**src/rtl/alu_seq_exec.sv**
```systemverilog
// alu_seq_exec: sequential ALU executor.
// Single-cycle ops (add/sub/and/or/xor/nor/sll/srl) complete one cycle after
// they are accepted. The multi-cycle unsigned multiply (shift-add) and
// restoring divide are compiled in only when ALU_SEQ_MULDIV_EN is defined.
// Without that macro the mult/div codes decode as illegal, and hi, lo,
// div_zero and busy are tied to 0.
// WIDTH must be a power of two in the range 8..64.
module alu_seq_exec #(
    parameter int WIDTH = 32
) (
    input  logic             clk,
    input  logic             reset,
    input  logic             start,
    input  logic             alu_op,
    input  logic [5:0]       funct,
    input  logic [WIDTH-1:0] a,
    input  logic [WIDTH-1:0] b,
    output logic [WIDTH-1:0] result,
    output logic [WIDTH-1:0] hi,
    output logic [WIDTH-1:0] lo,
    output logic             busy,
    output logic             done,
    output logic             illegal,
    output logic             div_zero
);

    localparam int SH = $clog2(WIDTH);

`ifdef ALU_SEQ_MULDIV_EN
    typedef enum logic [1:0] {IDLE, MUL, DIV, DONE} state_e;
`else
    typedef enum logic [0:0] {IDLE, DONE} state_e;
`endif

    typedef enum logic [3:0] {
        K_ADD, K_SUB, K_AND, K_OR, K_XOR, K_NOR, K_SLL, K_SRL, K_MUL, K_DIV, K_ILL
    } kind_e;

    state_e state, state_nxt;
    kind_e  kind;
    logic   accept;
    logic   ill_r;

    // Maps alu_op/funct onto an operation class; alu_op overrides funct with add.
    function automatic kind_e decode(input logic force_add, input logic [5:0] f);
        kind_e k;
        k = K_ILL;
        if (force_add) begin
            k = K_ADD;
        end else begin
            case (f)
                6'b100000: k = K_ADD;
                6'b100010: k = K_SUB;
                6'b100100: k = K_AND;
                6'b100101: k = K_OR;
                6'b100110: k = K_XOR;
                6'b100111: k = K_NOR;
                6'b000000: k = K_SLL;
                6'b000010: k = K_SRL;
`ifdef ALU_SEQ_MULDIV_EN
                6'b011000: k = K_MUL;
                6'b011010: k = K_DIV;
`endif
                default:   k = K_ILL;
            endcase
        end
        return k;
    endfunction

    // Single-cycle result; add/sub wrap, shifts zero-fill and use b[SH-1:0].
    function automatic logic [WIDTH-1:0] alu_single(input kind_e k,
                                                     input logic [WIDTH-1:0] x,
                                                     input logic [WIDTH-1:0] y);
        logic [WIDTH-1:0] r;
        logic [SH-1:0]    sa;
        sa = y[SH-1:0];
        r  = '0;
        case (k)
            K_ADD:   r = x + y;
            K_SUB:   r = x - y;
            K_AND:   r = x & y;
            K_OR:    r = x | y;
            K_XOR:   r = x ^ y;
            K_NOR:   r = ~(x | y);
            K_SLL:   r = x << sa;
            K_SRL:   r = x >> sa;
            default: r = '0;
        endcase
        return r;
    endfunction

    assign kind   = decode(alu_op, funct);
    assign accept = (state == IDLE) && start;

`ifdef ALU_SEQ_MULDIV_EN
    // Iteration datapath: acc_hi/acc_lo hold the partial product
    // (or remainder/quotient), opd the latched multiplicand or divisor.
    logic [WIDTH-1:0] acc_hi, acc_lo, opd;
    logic [SH-1:0]    cnt;
    logic             last_iter;
    logic             b_zero;
    logic             dz_r;
    logic [WIDTH:0]   mul_sum;
    logic [WIDTH-1:0] mul_hi_nxt, mul_lo_nxt;
    logic [WIDTH:0]   div_shift;
    logic [WIDTH-1:0] div_diff;
    logic             div_ge;
    logic [WIDTH-1:0] div_rem_nxt, div_quo_nxt;

    assign b_zero    = (b == '0);
    assign last_iter = (cnt == SH'(WIDTH - 1));

    // One shift-add multiply step and one restoring-divide step per cycle.
    always_comb begin
        mul_sum     = {1'b0, acc_hi} + (acc_lo[0] ? {1'b0, opd} : '0);
        mul_hi_nxt  = mul_sum[WIDTH:1];
        mul_lo_nxt  = {mul_sum[0], acc_lo[WIDTH-1:1]};
        div_shift   = {acc_hi, acc_lo[WIDTH-1]};
        div_ge      = (div_shift >= {1'b0, opd});
        div_diff    = div_shift[WIDTH-1:0] - opd;
        div_rem_nxt = div_ge ? div_diff : div_shift[WIDTH-1:0];
        div_quo_nxt = {acc_lo[WIDTH-2:0], div_ge};
    end

    // Working registers: loaded at accept, stepped while iterating.
    always_ff @(posedge clk) begin
        if (accept) begin
            acc_hi <= '0;
            if (kind == K_MUL) begin
                acc_lo <= b;
                opd    <= a;
            end else begin
                acc_lo <= a;
                opd    <= b;
            end
        end else if (state == MUL) begin
            acc_hi <= mul_hi_nxt;
            acc_lo <= mul_lo_nxt;
        end else if (state == DIV) begin
            acc_hi <= div_rem_nxt;
            acc_lo <= div_quo_nxt;
        end
    end

    // Iteration counter, hi/lo results and divide-by-zero flag.
    always_ff @(posedge clk or posedge reset) begin
        if (reset) begin
            hi   <= '0;
            lo   <= '0;
            dz_r <= 1'b0;
            cnt  <= '0;
        end else begin
            case (state)
                IDLE: begin
                    if (start) begin
                        cnt  <= '0;
                        dz_r <= (kind == K_DIV) && b_zero;
                        if ((kind == K_DIV) && b_zero) begin
                            lo <= '1;
                            hi <= a;
                        end
                    end
                end
                MUL: begin
                    cnt <= cnt + 1'b1;
                    if (last_iter) begin
                        hi <= mul_hi_nxt;
                        lo <= mul_lo_nxt;
                    end
                end
                DIV: begin
                    cnt <= cnt + 1'b1;
                    if (last_iter) begin
                        hi <= div_rem_nxt;
                        lo <= div_quo_nxt;
                    end
                end
                default: ;
            endcase
        end
    end

    assign busy     = (state == MUL) || (state == DIV);
    assign div_zero = done && dz_r;
`else
    assign hi       = '0;
    assign lo       = '0;
    assign busy     = 1'b0;
    assign div_zero = 1'b0;
`endif

    // State register; reset forces IDLE immediately and aborts any iteration.
    always_ff @(posedge clk or posedge reset) begin
        if (reset) state <= IDLE;
        else       state <= state_nxt;
    end

    // Next-state logic; start is only looked at in IDLE.
    always_comb begin
        state_nxt = state;
        case (state)
            IDLE: begin
                if (start) begin
                    case (kind)
`ifdef ALU_SEQ_MULDIV_EN
                        K_MUL:   state_nxt = MUL;
                        K_DIV:   state_nxt = b_zero ? DONE : DIV;
`endif
                        default: state_nxt = DONE;
                    endcase
                end
            end
`ifdef ALU_SEQ_MULDIV_EN
            MUL, DIV: begin
                if (last_iter) state_nxt = DONE;
            end
`endif
            DONE:    state_nxt = IDLE;
            default: state_nxt = IDLE;
        endcase
    end

    // Single-cycle result and illegal flag, captured on the accepting edge.
    always_ff @(posedge clk or posedge reset) begin
        if (reset) begin
            result <= '0;
            ill_r  <= 1'b0;
        end else if (accept) begin
            ill_r <= (kind == K_ILL);
            if ((kind != K_ILL) && (kind != K_MUL) && (kind != K_DIV))
                result <= alu_single(kind, a, b);
        end
    end

    assign done    = (state == DONE);
    assign illegal = done && ill_r;

endmodule

```
**config.mk**
```make
export PLATFORM = ihp-sg13g2
export DESIGN_NAME = alu_seq_exec
export DESIGN_NICKNAME = d
export VERILOG_FILES = /design/src/rtl/alu_seq_exec.sv
export SDC_FILE = /design/constraint.sdc
export NUM_CORES = 1
export LEC_CHECK = 0
export BUFFER_PORTS_ARGS = -buffer_cell sg13g2_buf_2
export CELL_PAD_IN_SITES_DETAIL_PLACEMENT = 0
export CELL_PAD_IN_SITES_GLOBAL_PLACEMENT = 1
export CORE_MARGIN = 20
export CORE_UTILIZATION = 49
export DETAILED_ROUTE_END_ITERATION = 8
export PLACE_DENSITY_LB_ADDON = 0.25
export REMOVE_ABC_BUFFERS = 1
export SYNTH_ARGS = -nofsm -noshare
export SYNTH_HDL_FRONTEND = slang
export SYNTH_SLANG_ARGS = --single-unit
```
**constraint.sdc**
```tcl
create_clock -name clk -period 5.7 [get_ports clk]
set_clock_uncertainty 0.1 [all_clocks]
set_input_delay 1.14 -clock clk [delete_from_list [all_inputs] [get_ports clk]]
set_output_delay 1.14 -clock clk [all_outputs]
set_load 0.01 [all_outputs]
```
==> impl_metrics.sql, run 1 <==
INSERT INTO impl_metrics (metric_group, metric, value, unit) VALUES
('yosys', 'syn_avg_cell_area', '11.2', 'um2'),
('grt', 'antenna_found_initial', '0', ''),
('detailed_routing', 'ant_nets', '0', ''),
('worst_setup_path', 'worstSetupStartpointType', 'input pin', ''),
('detailed_routing', 'drt_first_pass_iters', '4', ''),
('grt', 'grt_pass1_wl', '76.6', 'mm'),
('clock_network', 'clkSlewWorstSetupHoldPaths', '0.03', 'ns'),
('clock_network', 'clk_path_buf_depth', '2', ''),
('yosys', 'ys.warnings.count', '1', ''),
('timing', 'setup_slack', '0.892', 'ns'),
('detailed_routing', 'detail_route.drc_violations', '0', ''),
('final_layout', 'fin_util', '52.3', '%'),
('detailed_routing', 'top_layer_used', 'Metal5', ''),
('placed_design', 'dp_area', '17500', 'um2'),
('detailed_routing', 'vias', '10900', ''),
('clock_network', 'numCtsBuffers', '9', ''),
('timing', 'finalSetupViolCount', '0', ''),
('timing', 'transition_at_the_pin_with_the_smallest_max_transition_slack', '0.662', 'ns'),
('clock_network', 'post-cts-setup-buffers', '0', ''),
('floorplan', 'tapCellCount', '0', ''),
('timing', 'achievable-frequency', '0.208', 'GHz'),
('placed_design', 'pre_cts_ws', '0.775', 'ns'),
('timing', 'hold_viol_final', '0', ''),
('timing', 'setup_tns', '0', 'ns'),
('placed_design', 'port_buffers', '107', ''),
('detailed_routing', 'routed_wl', '51.0', 'mm'),
('detailed_routing', 'wire_per_inst', '31.3', 'um'),
('floorplan', 'design.portCount', '174', ''),
('detailed_routing', 'wl_metal4', '3.03', 'mm'),
('flow_run', 'cap_viol_max_count', '0', ''),
('placed_design', 'detailedPlacementHpwl', '43.0', 'mm'),
('clock_network', 'cts_hold_buffers', '0', ''),
('timing', 'drv_fanout', '0', ''),
('yosys', 'synth_cell_type_count', '39', ''),
('floorplan', 'rows', '48', ''),
('worst_setup_path', 'worstPathArrival', '4.77', 'ns'),
('pwr', 'power-per-cell-area', '66.0', 'nW/um2'),
('grt', 'grt_pass1_vias', '10800', ''),
('run_status', 'run_status', 'complete, no violations', ''),
('timing', 'slew_headroom', '73.6', '%'),
('detailed_routing', 'drt_iter0_drc', '837', ''),
('final_layout', 'antenna-diode-count', '0', ''),
('worst_setup_path', 'end_kind', 'register', ''),
('timing', 'finalWorstPathRequiredPeriod', '4.81', 'ns'),
('clock_network', 'cts.htree.levels', '3', ''),
('detailed_routing', 'route.detailed.vias_per_inst', '6.70', ''),
('clock_network', 'post_cts_resized', '0', ''),
('clock_network', 'clock_sink_count', '34', ''),
('final_layout', 'mostFrequentLayoutCell', 'sg13g2_nor2_1', ''),
('final_layout', 'layout-drive-gt1-share', '8.64', '%'),
('yosys', 'synth_top_flop_cell', 'sg13g2_dfrbpq_1', ''),
('worst_setup_path', 'worst_ep_required_time', '5.66', 'ns'),
('grt', 'grt_remaining_overflow', '0', ''),
('placed_design', 'gp_congestion', '0.599', ''),
('final_layout', 'final_cell_mix', '172 x sg13g2_nor2_1, 160 x sg13g2_buf_1, 143 x sg13g2_a21oi_1', ''),
('hold_path', 'worst_hold_path_type', 'reg -> reg', ''),
('yosys', 'synth_cells', '1543', ''),
('floorplan', 'die_x', '227', 'um'),
('timing', 'rsz_0062_raised_after_global_routing', 'false', ''),
('pwr', 'leakage', '1060', 'nW'),
('clock_network', 'tritoncts', 'built', ''),
('floorplan', 'start_util', '50.7', '%'),
('yosys', 'yosys_reg_bits', '34', ''),
('grt', 'global_route.usage.total', '12.9', '%'),
('floorplan', 'core-area', '34000', 'um2'),
('floorplan', 'die-height', '227', 'um'),
('placed_design', 'dpl.cell_count', '1617', ''),
('final_layout', 'design.final.nets', '1702', ''),
('timing', 'slew_viol_final', '0', ''),
('clock_network', 'worst_skew_pair.late_latency', '0.18', 'ns'),
('yosys', 'synth.cell_area', '17200', 'um2'),
('worst_setup_path', 'worst-setup-path-type', 'in -> reg', ''),
('grt', 'pin_count_of_the_biggest_net_entering_global_routing', '9', ''),
('pwr', 'vdd.ir_drop.worst', '0.00161', 'V'),
('detailed_routing', 'drt-metal2-wl', '23.4', 'mm'),
('clock_network', 'cts_root_buffer', 'sg13g2_buf_8', ''),
('floorplan', 'fp.dieArea', '51700', 'um2'),
('final_layout', 'flow.area_growth_from_synthesis', '3.13', '%'),
('final_layout', 'post_route_cell_area', '17800', 'um2'),
('final_layout', 'stdcell_count', '1632', ''),
('worst_setup_path', 'critical_path_peak_fanout', '8', ''),
('detailed_routing', 'route.metal3.wl', '24.4', 'mm'),
('yosys', 'synth-seq-area-share', '9.67', '%'),
('timing', 'period_share', '84.4', '%');
## per-layer routing
layer   up-vias  global-route usage [%]
Metal5        -                  0.0941
Metal4       16                   0.835
Metal2     5120                    29.6
Metal3      437                    22.0
Metal1     5361                       -
## area by class of cell
| type | count | area (um2) |
|---|---|---|
| inverters | 73 | 403 |
| fillers | 2194 | 16200 |
| tie cells | 66 | 479 |
| repair buffers | 267 | 2130 |
| multi-input cells | 1177 | 12800 |
| clock buffers | 9 | 212 |
| flip-flops and latches | 34 | 1670 |
| clock inverters | 6 | 32.7 |
## through the flow
stage / hold WS, ns / power (mW)
finish: 0.187 / 1.17
global route: 0.206 / 1.24
CTS: 0.192 / 1.17
detailed placement: 0.179 / 0.946
global placement: 0.177 / 0.941
floorplan: 0.190 / 0.728
## registers in the layout, summed over array words and instances (netlist names)
register and cells:
done 1, ill_r 1, result 32
## power breakdown
group	internal [mW]	total (mW)	switching, mW
sequential	0.383	0.398	0.0151
combinational	0.228	0.557	0.329
clock	0.119	0.216	0.0956
## kinds of logic (layout without fill, tap and decap cells)
group | after synthesis | in the layout | synth area share, %
AOI/OAI and AO/OA | 378 | 378 | 22.3
xor gates and xnor gates | 115 | 115 | 9.70
buffers and inverters | 331 | 355 | 15.8
DFF | 34 | 34 | 9.67
muxes | 121 | 121 | 14.1
other | 1 | 66 | 0.0422
and+or+nand+nor | 563 | 563 | 28.4
## cells in the mapped netlist (15+ instances only)
| master | number | area (um2) |
|---|---|---|
| sg13g2_a21o_1 | 18 | 229 |
| sg13g2_a21oi_1 | 143 | 1300 |
| sg13g2_a221oi_1 | 46 | 668 |
| sg13g2_a22oi_1 | 43 | 466 |
| sg13g2_and2_1 | 36 | 327 |
| sg13g2_buf_1 | 207 | 1500 |
| sg13g2_buf_2 | 24 | 218 |
| sg13g2_buf_8 | 15 | 354 |
| sg13g2_dfrbpq_1 | 34 | 1670 |
| sg13g2_inv_1 | 72 | 392 |
| sg13g2_mux2_1 | 109 | 1980 |
| sg13g2_nand2_1 | 118 | 856 |
| sg13g2_nand3_1 | 45 | 408 |
| sg13g2_nor2_1 | 172 | 1250 |
| sg13g2_nor2b_1 | 21 | 191 |
| sg13g2_nor3_1 | 57 | 517 |
| sg13g2_nor4_1 | 16 | 174 |
| sg13g2_o21ai_1 | 125 | 1130 |
| sg13g2_or2_1 | 21 | 191 |
| sg13g2_xnor2_1 | 93 | 1350 |
| sg13g2_xor2_1 | 22 | 319 |
## final timing paths
kind / cells past startpoint / start / slack [ns] / to
setup / recovery: 21 / b[1] / 0.89 / result[31]
hold / removal: 2 / result[1] / 0.19 / result[1]
setup reg to reg: 9 / done / 3.87 / result[14]
hold reg to reg: 2 / result[1] / 0.19 / result[1]
max in group asynchronous: 4 / reset / 3.66 / result[18]
min in group asynchronous: 2 / reset / 1.16 / ill_r
## worst max-delay path: stages
cell and delay, ns:
sg13g2_buf_2 0.10, sg13g2_buf_1 0.17, sg13g2_buf_1 0.20, sg13g2_nor2_1 0.10
sg13g2_a21o_1 0.12, sg13g2_nor4_1 0.21, sg13g2_nor3_1 0.09, sg13g2_a221oi_1 0.14
sg13g2_a22oi_1 0.23, sg13g2_a21o_1 0.24, sg13g2_a22oi_1 0.23, sg13g2_a22oi_1 0.18
sg13g2_nor4_1 0.18, sg13g2_a221oi_1 0.17, sg13g2_nor2b_1 0.11, sg13g2_a221oi_1 0.49
sg13g2_a21oi_2 0.21, sg13g2_o21ai_1 0.12, sg13g2_a21oi_1 0.10, sg13g2_o21ai_1 0.11
sg13g2_nand4_1 0.11
No activity file was read; power rests on OpenSTA's default activity.
==> run 2: changes to the inputs <==
CORE_UTILIZATION = 45   (was 49)
clock period = 4.7 ns   (was 5.7 ns; I/O delays follow)
==> run 2 against run 1 <==
  * Final area increased by 0.25%
  * Die area rose by 7.3%
  * Critical path type unchanged
  * Highest routed layer unchanged
  * Global-route usage down 0.85 points
==> impl_metrics.sql, run 2 (synthesized netlist as in run 1, its figures left out) <==
INSERT INTO impl_metrics (metric_group, metric, value, unit) VALUES
('grt', 'global_route.usage.total', '12.1', '%'),
('detailed_routing', 'routed_wl', '51.6', 'mm'),
('timing', 'hold_viol_final', '0', ''),
('clock_network', 'numCtsBuffers', '9', ''),
('worst_setup_path', 'worst_ep_required_time', '4.67', 'ns'),
('timing', 'slew_viol_final', '0', ''),
('worst_setup_path', 'worst_r2r_path_depth', '9', ''),
('final_layout', 'layout.filler_cells', '2464', ''),
('worst_setup_path', 'worstPathArrival', '4.35', 'ns'),
('detailed_routing', 'vias', '11000', ''),
('clock_network', 'clkSlewWorstSetupHoldPaths', '0.03', 'ns'),
('timing', 'finalWorstPathRequiredPeriod', '4.38', 'ns'),
('worst_setup_path', 'worst-setup-path-type', 'in -> reg', ''),
('detailed_routing', 'detail_route.drc_violations', '0', ''),
('final_layout', 'max_reg_flops', '32', ''),
('flow_run', 'cap_viol_max_count', '0', ''),
('detailed_routing', 'wire_per_inst', '31.5', 'um'),
('final_layout', 'mostFrequentLayoutCell', 'sg13g2_nor2_1', ''),
('final_layout', 'flow.area_growth_from_synthesis', '3.38', '%'),
('placed_design', 'gp_congestion', '0.637', ''),
('final_layout', 'final_cell_mix', '172 x sg13g2_nor2_1, 161 x sg13g2_buf_1, 143 x sg13g2_a21oi_1', ''),
('timing', 'rsz_0062_raised_after_global_routing', 'false', ''),
('timing', 'achievable-frequency', '0.228', 'GHz'),
('floorplan', 'rows', '51', ''),
('worst_setup_path', 'ff2ff_setup_slack', '2.92', 'ns'),
('floorplan', 'die_x', '236', 'um'),
('pwr', 'combinationalPowerShare', '47.2', '%'),
('run_status', 'run_status', 'complete, no violations', ''),
('final_layout', 'antenna-diode-count', '0', ''),
('floorplan', 'start_util', '45.7', '%'),
('clock_network', 'clk_path_buf_depth', '2', ''),
('hold_path', 'timing.hold.worst.start', 'result[25]', ''),
('worst_setup_path', 'worst_path_max_delay_cell', 'sg13g2_nand4_1', ''),
('clock_network', 'cts.htree.levels', '3', ''),
('worst_setup_path', 'end_kind', 'register', ''),
('pwr', 'power-per-cell-area', '80.3', 'nW/um2'),
('pwr', 'leakage', '1290', 'nW'),
('worst_setup_path', 'crit_chain', 'buf_2 > nor2_1 > nand4_1 > nor3_1 > a21oi_2 > a221oi_1 > a22oi_1 > a21o_1 > a22oi_1 > a22oi_1 > nor4_1 > a221oi_1 > buf_2 > nor2b_1 > a221oi_1 > buf_1 > a21oi_2 > nor2_1 > xnor2_1 > a221oi_1 > a21oi_1', ''),
('grt', 'grt_pass1_wl', '76.1', 'mm'),
('clock_network', 'clock_sink_count', '34', ''),
('worst_setup_path', 'worstSetupStartpointType', 'input pin', ''),
('timing', 'finalSetupViolCount', '0', ''),
('detailed_routing', 'drt_iter0_drc', '754', ''),
('worst_setup_path', 'critical_path_peak_fanout', '6', ''),
('grt', 'antenna_found_initial', '0', ''),
('floorplan', 'design.portCount', '174', ''),
('floorplan', 'core-area', '37700', 'um2'),
('worst_setup_path', 'critical-path-top-cell-by-count', 'sg13g2_a221oi_1', ''),
('clock_network', 'tritoncts', 'built', ''),
('detailed_routing', 'drt-metal2-wl', '23.7', 'mm'),
('timing', 'setup_slack', '0.317', 'ns'),
('worst_setup_path', 'crit_path_max_incr_delay', '0.37', 'ns'),
('pwr', 'power_frac_seq', '33.9', '%'),
('floorplan', 'die-height', '236', 'um'),
('floorplan', 'tapCellCount', '0', ''),
('detailed_routing', 'route.detailed.vias_per_inst', '6.70', ''),
('clock_network', 'cts_root_buffer', 'sg13g2_buf_8', ''),
('grt', 'grt_pass1_vias', '10700', ''),
('timing', 'slew_headroom', '75.8', '%'),
('worst_setup_path', 'crit_start', 'funct[4]', ''),
('detailed_routing', 'route.metal3.wl', '24.8', 'mm'),
('detailed_routing', 'drt_first_pass_iters', '5', ''),
('final_layout', 'max_flop_register', 'result', ''),
('placed_design', 'pre_cts_ws', '0.139', 'ns'),
('worst_setup_path', 'worstReg2RegStart', 'done', ''),
('timing', 'transition_at_the_pin_with_the_smallest_max_transition_slack', '0.606', 'ns'),
('clock_network', 'worst_skew_pair.late_latency', '0.18', 'ns'),
('timing', 'drv_fanout', '0', ''),
('grt', 'grt_remaining_overflow', '0', ''),
('worst_setup_path', 'critical_path.reg2reg.endpoint', 'result[16]', ''),
('pwr', 'internal-power', '0.886', 'mW'),
('grt', 'pin_count_of_the_biggest_net_entering_global_routing', '9', ''),
('pwr', 'power.share.clock', '18.9', '%'),
('placed_design', 'port_buffers', '107', ''),
('timing', 'setup_tns', '0', 'ns'),
('hold_path', 'timing.hold.worst_endpoint', 'result[25]', ''),
('placed_design', 'detailedPlacementHpwl', '43.6', 'mm'),
('timing', 'period_share', '93.3', '%'),
('final_layout', 'layout-drive-gt1-share', '8.86', '%'),
('pwr', 'switching_power', '0.541', 'mW'),
('floorplan', 'fp.dieArea', '55500', 'um2'),
('clock_network', 'cts_hold_buffers', '0', ''),
('detailed_routing', 'wl_metal4', '3.04', 'mm'),
('clock_network', 'post_cts_resized', '0', ''),
('pwr', 'switching_share', '37.9', '%'),
('hold_path', 'holdPathStages', '2', ''),
('pwr', 'vdd.ir_drop.worst', '0.00210', 'V'),
('final_layout', 'design.final.nets', '1707', ''),
('detailed_routing', 'ant_nets', '0', ''),
('hold_path', 'worst_hold_path_type', 'reg -> reg', ''),
('clock_network', 'post-cts-setup-buffers', '0', '');
## run 2: cell count changes in the layout (fill, tap and decap cells not counted)
| cell | delta |
|---|---|
| sg13g2_buf_2 | +4 |
| sg13g2_buf_1 | +1 |
## run 2: power groups by stage
stage,clock [mW],sequential [mW],combinational [mW]
final,0.270,0.484,0.675
after global routing,0.291,0.489,0.736
after CTS,0.274,0.485,0.663
after detailed placement,0,0.488,0.659
after global placement,0,0.486,0.657
after floorplan,0,0.498,0.385
## run 2: worst max-delay path by stage
stage          cells past startpoint         end  slack (ns)
2_1_floorplan                     18  result[29]        0.09
3_3_place_gp                      21  result[31]        0.26
3_5_place_dp                      20  result[27]        0.14
4_1_cts                           20  result[27]        0.35
5_1_grt                           22  result[31]        0.05
6_report                          21  result[29]        0.32
## run 2: metal layers
layer | vias to the layer above | share of wire [%] | track usage (%)
Metal2 | 5157 | 46 | 28.1
Metal4 | 8 | 5.9 | 0.475
Metal1 | 5376 | - | -
Metal5 | - | 0.14 | 0
Metal3 | 423 | 48 | 20.6
## run 2: layout make-up
class | count | area (um2) | share of cell area, %
Tie cell | 66 | 479 | 2.69
Sequential cell | 34 | 1670 | 9.36
Clock buffer | 9 | 212 | 1.19
Timing Repair Buffer | 272 | 2180 | 12.2
Multi-Input combinational cell | 1177 | 12800 | 72.1
Inverter | 73 | 403 | 2.26
Clock inverter | 6 | 32.7 | 0.183
## run 2: stage by stage
step / total power [mW] / util, % / cells / hold WS [ns] / instance area, um2
2_1_floorplan: 0.882 / - / 1350 / 0.190 / 15400
3_3_place_gp: 1.14 / 46.6 / 1621 / 0.177 / 17500
3_5_place_dp: 1.15 / 46.6 / 1621 / 0.179 / 17500
4_1_cts: 1.42 / 47.2 / 1636 / 0.192 / 17800
6_report: 1.43 / 47.3 / 1637 / 0.189 / 17800
5_1_grt: 1.52 / 47.3 / 1637 / 0.202 / 17800
## run 2: critical path, delay by kind of cell
kind | cells | cell delay (ns)
compound gates | 11 | 1.79
simple gates | 6 | 1.09
buf+inv | 3 | 0.41
xor+xnor | 1 | 0.11
==> run 3: changes to the inputs <==
CORE_MARGIN = 25   (was 20)
==> run 3 against run 2 <==
  * Sequential power about the same
  * Clock power down 3%
  * Register-to-register slack worse by 0.04 ns
  * Sequential cell count stayed put
  * Final area hardly changed
  * Combinational power about the same
  * Maximum frequency grew 0.26%
  * Global-route usage fell by 1.0 points
  * First-iteration DRC count up 15%
  * Power shrank 0.39%
  * Largest cell class unchanged
==> impl_metrics.sql, run 3 (synthesized netlist as in run 1, its figures left out) <==
INSERT INTO impl_metrics (metric_group, metric, value, unit) VALUES
('worst_setup_path', 'worst-setup-path-type', 'in -> reg', ''),
('worst_setup_path', 'critical_path_peak_fanout', '8', ''),
('floorplan', 'core-area', '37600', 'um2'),
('worst_setup_path', 'worstSetupStartpointType', 'input pin', ''),
('final_layout', 'final_cell_mix', '172 x sg13g2_nor2_1, 162 x sg13g2_buf_1, 143 x sg13g2_a21oi_1', ''),
('worst_setup_path', 'worstPathArrival', '4.33', 'ns'),
('placed_design', 'dpl.cell_count', '1620', ''),
('detailed_routing', 'top_layer_used', 'Metal5', ''),
('final_layout', 'layout-drive-gt1-share', '8.80', '%'),
('grt', 'pin_count_of_the_biggest_net_entering_global_routing', '9', ''),
('final_layout', 'design.final.nets', '1706', ''),
('final_layout', 'stdcell_count', '1636', ''),
('worst_setup_path', 'end_kind', 'register', ''),
('final_layout', 'fin_util', '47.4', '%'),
('clock_network', 'worst_skew_pair.late_latency', '0.18', 'ns'),
('floorplan', 'tapCellCount', '0', ''),
('worst_setup_path', 'worst_ep_required_time', '4.66', 'ns'),
('clock_network', 'tritoncts', 'built', ''),
('detailed_routing', 'ant_nets', '0', ''),
('pwr', 'finalPower', '1.42', 'mW'),
('detailed_routing', 'route.detailed.vias_per_inst', '6.68', ''),
('timing', 'setup_slack', '0.329', 'ns'),
('timing', 'hold_slack', '0.186', 'ns'),
('timing', 'rsz_0062_raised_after_global_routing', 'false', ''),
('final_layout', 'flow.area_growth_from_synthesis', '3.33', '%'),
('clock_network', 'clk_path_buf_depth', '2', ''),
('clock_network', 'clkSlewWorstSetupHoldPaths', '0.03', 'ns'),
('timing', 'period_share', '93.0', '%'),
('floorplan', 'die-height', '246', 'um'),
('detailed_routing', 'vias', '10900', ''),
('clock_network', 'numCtsBuffers', '9', ''),
('detailed_routing', 'drt-metal2-wl', '24.0', 'mm'),
('worst_setup_path', 'crit_path_max_incr_delay', '0.35', 'ns'),
('detailed_routing', 'wl_metal4', '3.08', 'mm'),
('grt', 'grt_pass1_wl', '77.6', 'mm'),
('clock_network', 'cts.htree.levels', '3', ''),
('floorplan', 'rows', '51', ''),
('pwr', 'vdd.ir_drop.worst', '0.00278', 'V'),
('final_layout', 'max_reg_flops', '32', ''),
('final_layout', 'post_route_cell_area', '17800', 'um2'),
('detailed_routing', 'routed_wl', '52.0', 'mm'),
('worst_setup_path', 'worst_path_max_delay_cell', 'sg13g2_a221oi_1', ''),
('pwr', 'leakage', '1280', 'nW'),
('placed_design', 'pre_cts_ws', '0.189', 'ns'),
('pwr', 'power-per-cell-area', '80.0', 'nW/um2'),
('placed_design', 'detailedPlacementHpwl', '44.2', 'mm'),
('timing', 'slew_headroom', '73.9', '%'),
('worst_setup_path', 'crit_chain', 'buf_2 > buf_1 > buf_1 > nor3_2 > nor2_2 > xnor2_1 > nand3_1 > a22oi_1 > a21o_1 > a22oi_1 > nand4_1 > nand4_1 > a221oi_1 > nor2_2 > nor4_2 > o21ai_1 > a221oi_1 > mux2_1 > nand4_1 > a22oi_1', ''),
('grt', 'global_route.usage.total', '11.1', '%'),
('hold_path', 'worst_hold_path_type', 'reg -> reg', ''),
('timing', 'transition_at_the_pin_with_the_smallest_max_transition_slack', '0.654', 'ns'),
('detailed_routing', 'route.metal3.wl', '24.9', 'mm'),
('timing', 'hold_viol_final', '0', ''),
('detailed_routing', 'drt_iter0_drc', '869', ''),
('detailed_routing', 'drt_first_pass_iters', '5', ''),
('timing', 'setup_tns', '0', 'ns'),
('floorplan', 'design.portCount', '174', ''),
('timing', 'drv_fanout', '0', ''),
('grt', 'grt_pass1_vias', '10800', ''),
('hold_path', 'holdPathStages', '2', ''),
('final_layout', 'layout.filler_cells', '2490', ''),
('grt', 'antenna_found_initial', '0', ''),
('flow_run', 'cap_viol_max_count', '0', ''),
('timing', 'achievable-frequency', '0.229', 'GHz'),
('clock_network', 'clock_sink_count', '34', ''),
('final_layout', 'antenna-diode-count', '0', ''),
('detailed_routing', 'wire_per_inst', '31.8', 'um'),
('detailed_routing', 'detail_route.drc_violations', '0', ''),
('final_layout', 'mostFrequentLayoutCell', 'sg13g2_nor2_1', ''),
('placed_design', 'gp_congestion', '0.583', ''),
('floorplan', 'fp.dieArea', '60300', 'um2'),
('worst_setup_path', 'worst_r2r_path_depth', '8', ''),
('timing', 'finalWorstPathRequiredPeriod', '4.37', 'ns'),
('floorplan', 'start_util', '45.8', '%'),
('timing', 'slew_viol_final', '0', ''),
('clock_network', 'cts_hold_buffers', '0', ''),
('floorplan', 'die_x', '246', 'um'),
('timing', 'finalSetupViolCount', '0', ''),
('final_layout', 'max_flop_register', 'result', ''),
('placed_design', 'dp_area', '17500', 'um2'),
('run_status', 'run_status', 'complete, no violations', ''),
('clock_network', 'cts_root_buffer', 'sg13g2_buf_8', ''),
('grt', 'grt_remaining_overflow', '0', ''),
('placed_design', 'port_buffers', '107', '');
run 3: cell count changes in the layout (fill, tap and decap cells not counted):
cell	before	now
sg13g2_and4_2	0	1
sg13g2_buf_1	161	162
sg13g2_buf_2	111	109
sg13g2_and4_1	6	5
run 3: final cells by class:
cell class	count	area, um2	share of cell area, %
multi-input combinational	1177	12800	72.1
timing repair buffer	271	2160	12.2
sequential	34	1670	9.36
tie	66	479	2.69
inverter	73	403	2.26
clock buffer	9	212	1.19
clock inverter	6	32.7	0.184
run 3: path summary, 6_finish.rpt:
path	start	end	slack, ns
setup / recovery	b[1]	result[27]	0.33
max in group asynchronous	reset	result[20]	2.85
hold / removal	result[2]	result[2]	0.19
setup reg to reg	done	result[14]	2.88
hold reg to reg	result[2]	result[2]	0.19
min in group asynchronous	reset	result[1]	0.90
run 3: report_power, final:
group | switching, mW | internal (mW)
clock network | 0.117 | 0.145
logic | 0.400 | 0.277
registers | 0.0185 | 0.464
total | 0.536 | 0.886
run 3: worst max-delay path, delay by kind of cell:
| kind | cells | cell delay, ns |
|---|---|---|
| and+or+nand+nor | 8 | 1.16 |
| xor gates and xnor gates | 1 | 0.17 |
| muxes | 1 | 0.17 |
| AOI/OAI and AO/OA | 7 | 1.48 |
| buffers and inverters | 3 | 0.40 |
run 3: per-layer routing:
metal | vias up | track usage, %
Metal3 | 433 | 18.9
Metal4 | 4 | 0.212
Metal1 | 5368 | -
Metal5 | - | 0
Metal2 | 5131 | 25.7
run 3: repair_timing:
| action | 4_1_cts | 5_1_grt |
|---|---|---|
| gates resized for setup | 0 | 1 |
| setup buffers | 0 | 1 |
| setup endpoints to repair | 0 | 1 |
